## config.mk

```make
export PLATFORM = asap7
export DESIGN_NAME = mano_timing_control_unit
export DESIGN_NICKNAME = d
export VERILOG_FILES = /design/src/rtl/mano_timing_control_unit.sv
export SDC_FILE = /design/constraint.sdc
export NUM_CORES = 1
export LEC_CHECK = 0
export ABC_CLOCK_PERIOD_IN_PS = 250
export BUFFER_PORTS_ARGS = -buffer_cell BUFx2_ASAP7_75t_R
export CAP_MARGIN = 20
export CORE_MARGIN = 2.5
export CORE_UTILIZATION = 40
export CORNER = TC
export CTS_CLUSTER_SIZE = 14
export DETAILED_ROUTE_END_ITERATION = 6
export PLACE_DENSITY_LB_ADDON = 0.2
export SLEW_MARGIN = 25
export SYNTH_ARGS = -nofsm -noshare
export SYNTH_HDL_FRONTEND = slang
export SYNTH_SLANG_ARGS = --single-unit
```

## constraint.sdc

```tcl
# times in ps, capacitances in fF
create_clock -name clk_clock -period 250 [get_ports clk_clock]
set_input_delay 37.5 -clock clk_clock [delete_from_list [all_inputs] [get_ports clk_clock]]
set_output_delay 37.5 -clock clk_clock [all_outputs]
set_load 2 [all_outputs]
```

## src/rtl/mano_timing_control_unit.sv

```systemverilog
// ---------------------------------------------------------------------------
// mano_timing_control_unit
//
// Timing and control sequencer for the Mano basic computer. A 3-bit sequence
// counter (T0..T6) walks each instruction through fetch, decode, the optional
// indirect step and execute. It drives the datapath register strobes, the
// common-bus source select and the memory read/write strobes.
//
// Ports:
//   clk_clock         system clock, rising-edge active
//   RST_N_reset       asynchronous active-low reset
//   START_start       sets the run flag S on the next edge (ignored while running)
//   IR_opcode[2:0]    IR[14:12], sampled only at T2
//   IR_indirect       IR[15], sampled only at T2
//   IR_hlt            IR[0], sampled only at T2, acted on at T3 for opcode 7
//   DR_zero           DR==0 flag, consulted during ISZ T6
//   AR_*/PC_*/DR_*/AC_LD_load/IR_LD_load   register strobes, valid during Tn
//   ALU_sel_select    00 AND, 01 ADD, 10 pass DR
//   MEM_RD_read/MEM_WR_write                memory strobes
//   BUS_SEL_select    1 AR, 2 PC, 3 DR, 4 AC, 5 IR, 7 MEM, 0 none
//   SC_output         current sequence count
//   RUN_running       run flag S
// ---------------------------------------------------------------------------
module mano_timing_control_unit #(
    parameter int START_AUTO = 0
) (
    input  logic       clk_clock,
    input  logic       RST_N_reset,
    input  logic       START_start,
    input  logic [2:0] IR_opcode,
    input  logic       IR_indirect,
    input  logic       IR_hlt,
    input  logic       DR_zero,
    output logic       AR_LD_load,
    output logic       AR_INR_increment,
    output logic       AR_CLR_clear,
    output logic       PC_LD_load,
    output logic       PC_INR_increment,
    output logic       PC_CLR_clear,
    output logic       DR_LD_load,
    output logic       DR_INR_increment,
    output logic       AC_LD_load,
    output logic [1:0] ALU_sel_select,
    output logic       IR_LD_load,
    output logic       MEM_RD_read,
    output logic       MEM_WR_write,
    output logic [2:0] BUS_SEL_select,
    output logic [2:0] SC_output,
    output logic       RUN_running
);

    localparam logic S_RESET = (START_AUTO != 0);

    localparam logic [2:0] OP_STA = 3'd3;
    localparam logic [2:0] OP_BUN = 3'd4;
    localparam logic [2:0] OP_BSA = 3'd5;
    localparam logic [2:0] OP_ISZ = 3'd6;
    localparam logic [2:0] OP_REG = 3'd7;

    logic [2:0] sc_reg, sc_next;
    logic       s_reg, s_next;
    logic [2:0] d_reg, d_next;
    logic       i_reg, i_next;
    logic       hlt_reg, hlt_next;

    // State register
    always_ff @(posedge clk_clock or negedge RST_N_reset) begin
        if (!RST_N_reset) begin
            sc_reg  <= 3'd0;
            s_reg   <= S_RESET;
            d_reg   <= 3'd0;
            i_reg   <= 1'b0;
            hlt_reg <= 1'b0;
        end else begin
            sc_reg  <= sc_next;
            s_reg   <= s_next;
            d_reg   <= d_next;
            i_reg   <= i_next;
            hlt_reg <= hlt_next;
        end
    end

    // Next-state logic
    always_comb begin
        sc_next  = sc_reg;
        s_next   = s_reg;
        d_next   = d_reg;
        i_next   = i_reg;
        hlt_next = hlt_reg;
        if (!s_reg) begin
            sc_next = 3'd0;
            if (START_start) begin
                s_next = 1'b1;
            end
        end else begin
            sc_next = sc_reg + 3'd1;
            case (sc_reg)
                3'd2: begin
                    // The IR is stable from T2 on; capture what decode needs.
                    d_next   = IR_opcode;
                    i_next   = IR_indirect;
                    hlt_next = IR_hlt;
                end
                3'd3: begin
                    if (d_reg == OP_REG) begin
                        sc_next = 3'd0;
                        if (hlt_reg) begin
                            s_next = 1'b0;
                        end
                    end
                end
                3'd4: begin
                    if (d_reg == OP_STA || d_reg == OP_BUN) begin
                        sc_next = 3'd0;
                    end
                end
                3'd5: begin
                    if (d_reg != OP_ISZ) begin
                        sc_next = 3'd0;
                    end
                end
                3'd6, 3'd7: begin
                    // T6 only exists for ISZ; T7 is unreachable and recovers.
                    sc_next = 3'd0;
                end
                default: begin
                end
            endcase
        end
    end

    // Output decode; reset gates the strobes so they drop without waiting
    // for the clock.
    always_comb begin
        AR_LD_load       = 1'b0;
        AR_INR_increment = 1'b0;
        PC_LD_load       = 1'b0;
        PC_INR_increment = 1'b0;
        DR_LD_load       = 1'b0;
        DR_INR_increment = 1'b0;
        AC_LD_load       = 1'b0;
        ALU_sel_select   = 2'b00;
        IR_LD_load       = 1'b0;
        MEM_RD_read      = 1'b0;
        MEM_WR_write     = 1'b0;
        BUS_SEL_select   = 3'd0;
        if (RST_N_reset && s_reg) begin
            case (sc_reg)
                3'd0: begin
                    BUS_SEL_select = 3'd2;
                    AR_LD_load     = 1'b1;
                end
                3'd1: begin
                    MEM_RD_read      = 1'b1;
                    BUS_SEL_select   = 3'd7;
                    IR_LD_load       = 1'b1;
                    PC_INR_increment = 1'b1;
                end
                3'd2: begin
                    BUS_SEL_select = 3'd5;
                    AR_LD_load     = 1'b1;
                end
                3'd3: begin
                    if (d_reg != OP_REG && i_reg) begin
                        MEM_RD_read    = 1'b1;
                        BUS_SEL_select = 3'd7;
                        AR_LD_load     = 1'b1;
                    end
                end
                3'd4: begin
                    case (d_reg)
                        3'd0, 3'd1, 3'd2, OP_ISZ: begin
                            MEM_RD_read    = 1'b1;
                            BUS_SEL_select = 3'd7;
                            DR_LD_load     = 1'b1;
                        end
                        OP_STA: begin
                            BUS_SEL_select = 3'd4;
                            MEM_WR_write   = 1'b1;
                        end
                        OP_BUN: begin
                            BUS_SEL_select = 3'd1;
                            PC_LD_load     = 1'b1;
                        end
                        OP_BSA: begin
                            BUS_SEL_select   = 3'd2;
                            MEM_WR_write     = 1'b1;
                            AR_INR_increment = 1'b1;
                        end
                        default: begin
                        end
                    endcase
                end
                3'd5: begin
                    case (d_reg)
                        3'd0, 3'd1, 3'd2: begin
                            AC_LD_load     = 1'b1;
                            ALU_sel_select = d_reg[1:0];
                        end
                        OP_BSA: begin
                            BUS_SEL_select = 3'd1;
                            PC_LD_load     = 1'b1;
                        end
                        OP_ISZ: begin
                            DR_INR_increment = 1'b1;
                        end
                        default: begin
                        end
                    endcase
                end
                3'd6: begin
                    if (d_reg == OP_ISZ) begin
                        BUS_SEL_select   = 3'd3;
                        MEM_WR_write     = 1'b1;
                        PC_INR_increment = DR_zero;
                    end
                end
                default: begin
                end
            endcase
        end
    end

    // Reserved for a future interrupt cycle.
    assign AR_CLR_clear = 1'b0;
    assign PC_CLR_clear = 1'b0;

    assign SC_output   = sc_reg;
    assign RUN_running = s_reg;

endmodule

```

==> flow_summary.json, run 1 <==
{
  "powerDensity_nw_per_um2": 27800,
  "cpMostUsedCell": "OR3x1",
  "synth.top_cells.by_area": "DFFASRHQNx1, OA21x2, AND3x1",
  "crit_required_ps": 213,
  "worstReg2RegStart": "SC_output[0]",
  "place_congestion": 0.461,
  "worst-r2r-setup-slack_ps": 12,
  "grt_max_degree": 11,
  "crit_arrival_ps": 277,
  "worstPathCellList": "OR3x1, AND5x2, AO21x1, OR3x1, OA21x2, BUFx6f",
  "cap_violations": 0,
  "cp_slowest_cell": "DFFASRHQNx1",
  "fin_area_um2": 19.7,
  "gr-total-overflow": 0,
  "ant_nets": 0,
  "timing.rr.end": "i_reg",
  "yosysMostFrequentCell": "OA21x2",
  "ir_drop_mv": 13.2,
  "synth-seq-cells": 9,
  "detailedRoute.firstIterationViolations": 8,
  "io-pin-count": 30,
  "grt_pass1_wl_um": 535,
  "worst_slack_ps": -64.3,
  "dr_total_vias": 1163,
  "clkSlewWorstSetupHoldPaths_ps": 19,
  "rows": 19,
  "finalClockSkew_ps": 2.27,
  "routed_via_density": 5.73,
  "r2r.worst_path.cells": 6,
  "min_period_over_period_pct": 126,
  "synth_area_um2": 12.2,
  "p_leak_nw": 19.4,
  "power_switching_uw": 223,
  "p_int_uw": 325,
  "area_growth_syn_to_layout_pct": 61.7,
  "insertion_delay_ps": 39,
  "ys_top_cells_by_count": "OA21x2, AND3x1, AND2x2, AO21x1, DFFASRHQNx1",
  "swShare_pct": 40.7,
  "seq_area_frac_synth_pct": 28.1,
  "path_class": "register to output pin",
  "cp-end-kind": "output pin",
  "cts_htree_levels": 1,
  "failed_checks": "setup timing",
  "cts-root-buf": "BUFx2",
  "core_area_um2": 28.0,
  "hold_path.class": "primary input to asynchronous set/reset pin",
  "start_util_pct": 43.5,
  "cts_made_buffers": 3,
  "clkPwrFrac_pct": 5.7,
  "n_antenna_cell": 0,
  "start_kind": "register",
  "fmax_mhz": 3180,
  "hold_viol": 0,
  "setup-violations-final": 15,
  "ys_types": 26,
  "synth_cells": 105,
  "comb_power_share_pct": 77.4,
  "ys.flop_type": "DFFASRHQNx1",
  "status": "complete, but fails checks",
  "wl_per_cell_um": 1.72,
  "place_area_um2": 17.6,
  "drt_wl_total_um": 349,
  "yosysTopAreaCell": "DFFASRHQNx1",
  "synth_top_area_share_pct": 28.1,
  "rsz0062_at_grt": "true",
  "layout-drive-gt1-share_pct": 60.0,
  "p_seq_share_pct": 16.8,
  "cts.sinks": 9,
  "die_w_um": 10.5,
  "dieHeight_um": 10.5,
  "grt_usage_pct": 3.71,
  "synth.avg_cell_area_um2": 0.116,
  "remaining_drc_errors": 0,
  "cts_buffer_depth": 2,
  "dp_hpwl_um": 285,
  "max_slew_margin_pct": 84.5,
  "cts_tree": "built",
  "synth-async-reset-ratio_pct": 100,
  "worst-path-max-fanout": 5,
  "worstMarginPinSlew_ps": 49.6,
  "firstDrtPassIters": 3,
  "slowest_delay_ps": 77,
  "drv_slew": 0,
  "whs_ps": 7.56,
  "fin_nets": 175,
  "die_area_um2": 111,
  "min_period_ps": 314,
  "yosysWarnings": 1,
  "grt_pass1_vias": 1124,
  "portBuffers": 27
}
layout by cell type, fill, tap and decap left out, drive strengths merged:
| cell | instances |
|---|---|
| TIELO | 2 |
| XOR2 | 2 |
| AND2 | 9 |
| AND5 | 2 |
| NOR2 | 2 |
| AOI221 | 1 |
| OR2 | 1 |
| OAI21 | 1 |
| AND4 | 2 |
| NOR3 | 1 |
| AO21 | 9 |
| AND3 | 10 |
| BUF | 59 |
| XNOR2 | 1 |
| OR4 | 1 |
| NAND2 | 8 |
| OR3 | 9 |
| INV | 10 |
| TIEHI | 9 |
| DFFASRHQN | 9 |
| AOI21 | 1 |
| OA21 | 16 |
critical path: cells and delay by family (launching register included):
kind,cells,cell delay [ps]
simple gates,3,93
flops,1,77
compound gates,2,50
buf+inv,1,17
how the worst max path moves through the flow:
stage / start / end
global placement: d_reg[0] / BUS_SEL_select[0]
detailed placement: d_reg[0] / BUS_SEL_select[0]
floorplan: SC_output[2] / BUS_SEL_select[1]
global route: d_reg[1] / BUS_SEL_select[0]
finish: d_reg[1] / BUS_SEL_select[0]
CTS: d_reg[1] / BUS_SEL_select[0]
power by group through the flow:
| stage | Combinational [mW] | Sequential, mW | Clock, mW |
|---|---|---|---|
| 5_1_grt | 0.441 | 0.0936 | 0.0328 |
| 3_5_place_dp | 0.379 | 0.0928 | 0 |
| 6_report | 0.424 | 0.0923 | 0.0315 |
| 3_3_place_gp | 0.374 | 0.0924 | 0 |
| 2_1_floorplan | 0.265 | 0.0889 | 0 |
| 4_1_cts | 0.414 | 0.0923 | 0.0319 |
per-stage QoR:
step | total power, mW | cells | TNS [ps] | utilization [%] | worst slack (ps)
2_1_floorplan | 0.354 | 114 | -12.3 | - | -6.82
3_5_place_dp | 0.472 | 195 | -69.6 | 62.8 | -21.8
5_1_grt | 0.567 | 203 | -596 | 70.3 | -70.2
4_1_cts | 0.538 | 200 | -527 | 69.2 | -64.4
3_3_place_gp | 0.466 | 195 | -57.4 | 62.8 | -17.9
6_report | 0.548 | 203 | -508 | 70.3 | -64.3
layer usage:
metal / routed length (um) / GRT usage, % / part of all wire (%)
M7: 0 / 0 / 0
M6: 0 / 0 / 0
M5: 15 / 1.40 / 4.3
M4: 32 / 1.71 / 9.2
M3: 178 / 7.98 / 51
M2: 123 / 6.84 / 35
repair_timing:
action,CTS,global route
pin swaps,11,2
hold buffers,0,0
endpoints found under the setup margin,20,20
setup buffers,1,2
resized for setup,36,2
gates cloned,0,1
logic make-up (layout without fill, tap and decap cells):
group | count (synthesis) | count (layout) | synth area share, %
simple gates | 44 | 45 | 33.3
compound gates | 28 | 28 | 23.5
buf+inv | 19 | 69 | 10.4
flops | 9 | 9 | 28.1
xor+xnor | 3 | 3 | 3.96
other cells | 2 | 11 | 0.719
layout make-up:
cell class              count  area [um2]
fillers                   168        8.31
tie cells                  11       0.481
multi-input cells          76        8.44
well taps                  38        1.11
clock buffers               4       0.292
flip-flops and latches      9        3.41
repair buffers             55        5.37
inverters                  10       0.569
(Power assumes the default switching activity.)
==> run 2, diff against run 1 <==
Settings changed: RECOVER_POWER set to 50.
==> run 2 against run 1 <==
  * The flow still finishes with violations (setup timing)
  * Power hardly changed
  * Core utilization is 0.052 points lower
  * Wire length stayed put
  * Non-clock buffer count stayed put
  * Final cell count stayed put
  * Cell area hardly changed
  * Critical endpoint unchanged
  * Largest cell class unchanged
  * Highest routed layer unchanged
==> flow_summary.json, run 2 (synthesized netlist as in run 1, its figures left out) <==
{
  "status": "complete, but fails checks",
  "failed_checks": "setup timing",
  "detailedRoute.firstIterationViolations": 7,
  "n_antenna_cell": 0,
  "grt_pass1_wl_um": 535,
  "cts-root-buf": "BUFx2",
  "core_area_um2": 28.0,
  "cp-end-kind": "output pin",
  "finalClockSkew_ps": 2.27,
  "wl_per_cell_um": 1.72,
  "io-pin-count": 30,
  "dieHeight_um": 10.5,
  "clkSlewWorstSetupHoldPaths_ps": 19,
  "worst_slack_ps": -64.3,
  "place_area_um2": 17.6,
  "cts.sinks": 9,
  "whs_ps": 11.6,
  "worstMarginPinSlew_ps": 49.6,
  "ant_nets": 0,
  "insertion_delay_ps": 39,
  "routed_via_density": 5.73,
  "cpLargestDelayFamily": "simple AND/OR/NAND/NOR gates",
  "dp_cells": 195,
  "start_util_pct": 43.5,
  "cpMostUsedCell": "OR3x1",
  "hold_viol": 0,
  "die_w_um": 10.5,
  "mostFrequentLayoutCell": "BUFx3",
  "die_area_um2": 111,
  "layout_common_cells": "BUFx3, BUFx2, OA21x2, BUFx6f",
  "crit_required_ps": 213,
  "powerDensity_nw_per_um2": 27900,
  "cts_buffer_depth": 2,
  "max_slew_margin_pct": 84.5,
  "rows": 19,
  "drt_wl_total_um": 349,
  "drv_slew": 0,
  "worst-path-max-fanout": 5,
  "min_period_ps": 314,
  "final_core_util_pct": 70.2,
  "ir_drop_mv": 13.2,
  "grt_pass1_vias": 1124,
  "fin_nets": 175,
  "dp_hpwl_um": 285,
  "cp.buffers_inverters": 1,
  "p_leak_nw": 19.4,
  "start_kind": "register",
  "cts_htree_levels": 1,
  "remaining_drc_errors": 0,
  "rsz0062_at_grt": "true",
  "cts_made_buffers": 3,
  "hold_path.class": "primary input to asynchronous set/reset pin",
  "firstDrtPassIters": 3,
  "min_period_over_period_pct": 126,
  "setup-violations-final": 15,
  "num-fill-cells": 167,
  "cap_violations": 0,
  "slowest_delay_ps": 77,
  "portBuffers": 27,
  "cts_tree": "built",
  "cp_slowest_cell": "DFFASRHQNx1",
  "path_class": "register to output pin",
  "grt_max_degree": 11,
  "area_growth_syn_to_layout_pct": 61.6,
  "place_congestion": 0.461,
  "fmax_mhz": 3180,
  "grt_usage_pct": 3.71,
  "crit_arrival_ps": 277,
  "power_uw": 548,
  "worstPathCellList": "OR3x1, AND5x2, AO21x1, OR3x1, OA21x2, BUFx6f",
  "layout-drive-gt1-share_pct": 60.0,
  "stdcell_count": 203,
  "fin_area_um2": 19.7,
  "gr-total-overflow": 0,
  "dr_total_vias": 1163
}
==> run 2: final cells by class <==
| cell class | instances | area [um2] | share of cell area [%] |
|---|---|---|---|
| repair buffers | 55 | 5.35 | 27.2 |
| clock buffers | 4 | 0.292 | 1.48 |
| inverters | 10 | 0.569 | 2.89 |
| flip-flops and latches | 9 | 3.41 | 17.4 |
| well taps | 38 | 1.11 | 5.64 |
| multi-input cells | 76 | 8.44 | 43.0 |
| tie cells | 11 | 0.481 | 2.45 |
==> run 2: worst paths after layout <==
check                                    end    startpoint  slack, ps  depth (start not counted)
min                             SC_output[1]   RST_N_reset         12                          2
max                        BUS_SEL_select[0]      d_reg[1]        -64                          6
min reg2reg                          hlt_reg       hlt_reg         71                          2
max reg2reg                            i_reg  SC_output[0]         12                          6
min in group clk_clock           RUN_running   START_start         20                          2
max in group asynchronous           d_reg[0]   RST_N_reset        220                          2
==> run 2: through the flow <==
step / TNS, ps / setup WS, ps
floorplan: -12.3 / -6.82
global placement: -57.4 / -17.9
detailed placement: -69.6 / -21.8
CTS: -527 / -64.4
global route: -596 / -70.2
finish: -508 / -64.3
==> run 2: repair_timing <==
action / in CTS / in global routing
resized for setup: 36 / 2
cloned: 0 / 1
setup endpoints to repair: 20 / 20
setup buffers: 1 / 2
hold buffers: 0 / 0
pin swaps: 11 / 2
==> run 2: routing by layer <==
| layer | GRT usage (%) | wire length [um] |
|---|---|---|
| M5 | 1.40 | 15 |
| M7 | 0 | 0 |
| M6 | 0 | 0 |
| M3 | 7.98 | 178 |
| M4 | 1.71 | 32 |
| M2 | 6.84 | 122 |
==> run 2: power breakdown <==
part           switching [mW]  internal [mW]
sequential             0.0205         0.0717
clock                  0.0153         0.0162
combinational           0.187          0.237
total                   0.223          0.325
==> run 3, diff against run 2 <==
Settings changed: CORE_UTILIZATION 40 to 35.
==> run 3 against run 2 <==
  * The flow still finishes with violations (setup timing)
  * Maximum frequency rose by 0.43%
  * Power rose by 8.5%
  * Critical path type unchanged
  * Wire length rose by 1.1%
  * Sequential power fell by 3.5%
  * Largest cell class unchanged
  * Final cell count rose by 6.4%
  * Cell area rose by 5.7%
  * Hold slack got worse by 0.36 ps
  * Critical endpoint unchanged
  * Via count fell by 0.86%
  * Global-route usage fell by 0.18 points
  * Core utilization fell by 7.4 points
  * Register-to-register slack barely moved
==> flow_summary.json, run 3 (synthesized netlist as in run 1, its figures left out) <==
{
  "status": "complete, but fails checks",
  "failed_checks": "setup timing",
  "dp_cells": 202,
  "ir_drop_mv": 15.8,
  "place_congestion": 0.451,
  "cp.buffers_inverters": 1,
  "dieHeight_um": 10.9,
  "power_uw": 594,
  "grt_pass1_vias": 1159,
  "n_antenna_cell": 0,
  "dp_hpwl_um": 287,
  "dr_wl_m4_um": 25,
  "whs_ps": 11.2,
  "pre_cts_ws_ps": -24.3,
  "grt_usage_pct": 3.53,
  "cp-end-kind": "output pin",
  "holdBufCountCts": 0,
  "cpMostUsedCell": "OR3x1",
  "detailedRoute.firstIterationViolations": 1,
  "clkSlewWorstSetupHoldPaths_ps": 18,
  "path_class": "register to output pin",
  "hold_path.class": "primary input to asynchronous set/reset pin",
  "firstDrtPassIters": 2,
  "die_area_um2": 119,
  "worstMarginPinSlew_ps": 49.3,
  "dr_total_vias": 1153,
  "area_growth_syn_to_layout_pct": 70.9,
  "setup-violations-final": 15,
  "wl_per_cell_um": 1.63,
  "cpLargestDelayFamily": "simple AND/OR/NAND/NOR gates",
  "crit_path_start": "d_reg[1]",
  "drv_slew": 0,
  "cts_tree": "built",
  "start_util_pct": 36.8,
  "start_kind": "register",
  "worst-path-max-fanout": 6,
  "drt_wl_total_um": 353,
  "worst-r2r-setup-slack_ps": 13,
  "timing.rr.end": "RUN_running",
  "remaining_drc_errors": 0,
  "hold_viol": 0,
  "rsz0062_at_grt": "true",
  "r2r.worst_path.cells": 6,
  "min_period_over_period_pct": 125,
  "stdcell_count": 216,
  "fin_nets": 184,
  "worstReg2RegStart": "d_reg[1]",
  "wl_m3_um": 177,
  "powerDensity_nw_per_um2": 28600,
  "layout-drive-gt1-share_pct": 62.6,
  "cts.sinks": 9,
  "worstPathCellList": "OR3x1, AND5x2, AO21x1, OR3x1, OA21x2, BUFx6f",
  "grt_max_degree": 13,
  "gr-total-overflow": 0,
  "portBuffers": 27,
  "cts_htree_levels": 1,
  "grt_pass1_wl_um": 554,
  "cap_violations": 0,
  "cts_made_buffers": 3,
  "slowest_delay_ps": 76,
  "core_area_um2": 33.1,
  "fin_area_um2": 20.8,
  "mostFrequentLayoutCell": "BUFx3",
  "layout_common_cells": "BUFx3, BUFx2, BUFx6f, OA21x2",
  "crit_arrival_ps": 275,
  "die_w_um": 10.9,
  "finalClockSkew_ps": 1.97,
  "max_slew_margin_pct": 84.6,
  "fmax_mhz": 3200,
  "cp_slowest_cell": "DFFASRHQNx1",
  "worst_slack_ps": -63.0,
  "num-fill-cells": 204,
  "crit_required_ps": 213,
  "min_period_ps": 313,
  "crit_cells": 6,
  "p_leak_nw": 20.9,
  "routed_via_density": 5.34,
  "cts-root-buf": "BUFx2",
  "place_area_um2": 17.9,
  "io-pin-count": 30,
  "endpoint": "BUS_SEL_select[0]",
  "cts_buffer_depth": 2,
  "ant_nets": 0,
  "drt-m2-wl_um": 136,
  "rows": 21,
  "insertion_delay_ps": 39
}
-- run 3: cell types whose count changed in the layout (fill, tap and decap cells not counted) --
cell | before | now
BUFx2 | 19 | 18
NOR2x1 | 2 | 1
INVx2 | 3 | 2
AND2x2 | 4 | 6
INVx3 | 0 | 3
AND2x4 | 5 | 3
NOR2x2 | 0 | 1
INVx4 | 2 | 0
OR3x2 | 1 | 0
BUFx6f | 13 | 18
BUFx3 | 27 | 33
-- run 3: worst min-delay path by stage --
| stage | cells past startpoint | start | slack, ps | to |
|---|---|---|---|---|
| 3_3_place_gp | 2 | RST_N_reset | 52 | SC_output[1] |
| 2_1_floorplan | 0 | RST_N_reset | 16 | RUN_running |
| 4_1_cts | 2 | RST_N_reset | 7 | SC_output[1] |
| 5_1_grt | 2 | RST_N_reset | 11 | SC_output[1] |
| 3_5_place_dp | 2 | RST_N_reset | 53 | SC_output[1] |
| 6_report | 2 | RST_N_reset | 11 | SC_output[1] |
-- run 3: through the flow --
step,utilization [%],setup TNS (ps)
after global placement,54.1,-64.3
after global routing,62.8,-648
after floorplan,-,-12.3
after detailed placement,54.1,-86.6
final,62.8,-525
after CTS,62.6,-537
-- run 3: cell type report --
type | count | area [um2] | area share (%)
sequential | 9 | 3.41 | 16.4
tie | 11 | 0.481 | 2.32
inverter | 10 | 0.554 | 2.67
clock buffer | 4 | 0.292 | 1.40
multi-input combinational | 75 | 8.28 | 39.9
timing repair buffer | 65 | 6.53 | 31.4
tap | 42 | 1.22 | 5.89
-- run 3: timing repair --
action	in CTS	in global routing
endpoints found under the hold margin	0	0
endpoints found under the setup margin	15	15
gates cloned	0	0
pin swaps	11	4
gates resized for setup	43	2
setup buffers	9	3
-- run 3: power breakdown --
part / switching, mW / internal (mW) / total (mW) / leakage (nW)
logic: 0.197 / 0.276 / 0.474 / 19.0
clock network: 0.0149 / 0.0162 / 0.0311 / 0.273
registers: 0.0174 / 0.0717 / 0.0891 / 1.65
-- run 3: per-layer routing --
layer,track usage [%],part of all wire [%],vias to the layer above
M1,-,-,481
M2,6.96,39,611
M3,7.41,50,47
M4,1.40,7.1,14
M5,1.25,4.0,0
M6,0,0,0
M7,0,0,-
-- run 3: worst register-to-register path: cells and delay by family, from the launching register on --
kind	cells	stage delay, ps
flip-flops	1	76
buffers and inverters	3	72
AND/OR/NAND/NOR	2	66
AO/OA/AOI/OAI	1	18
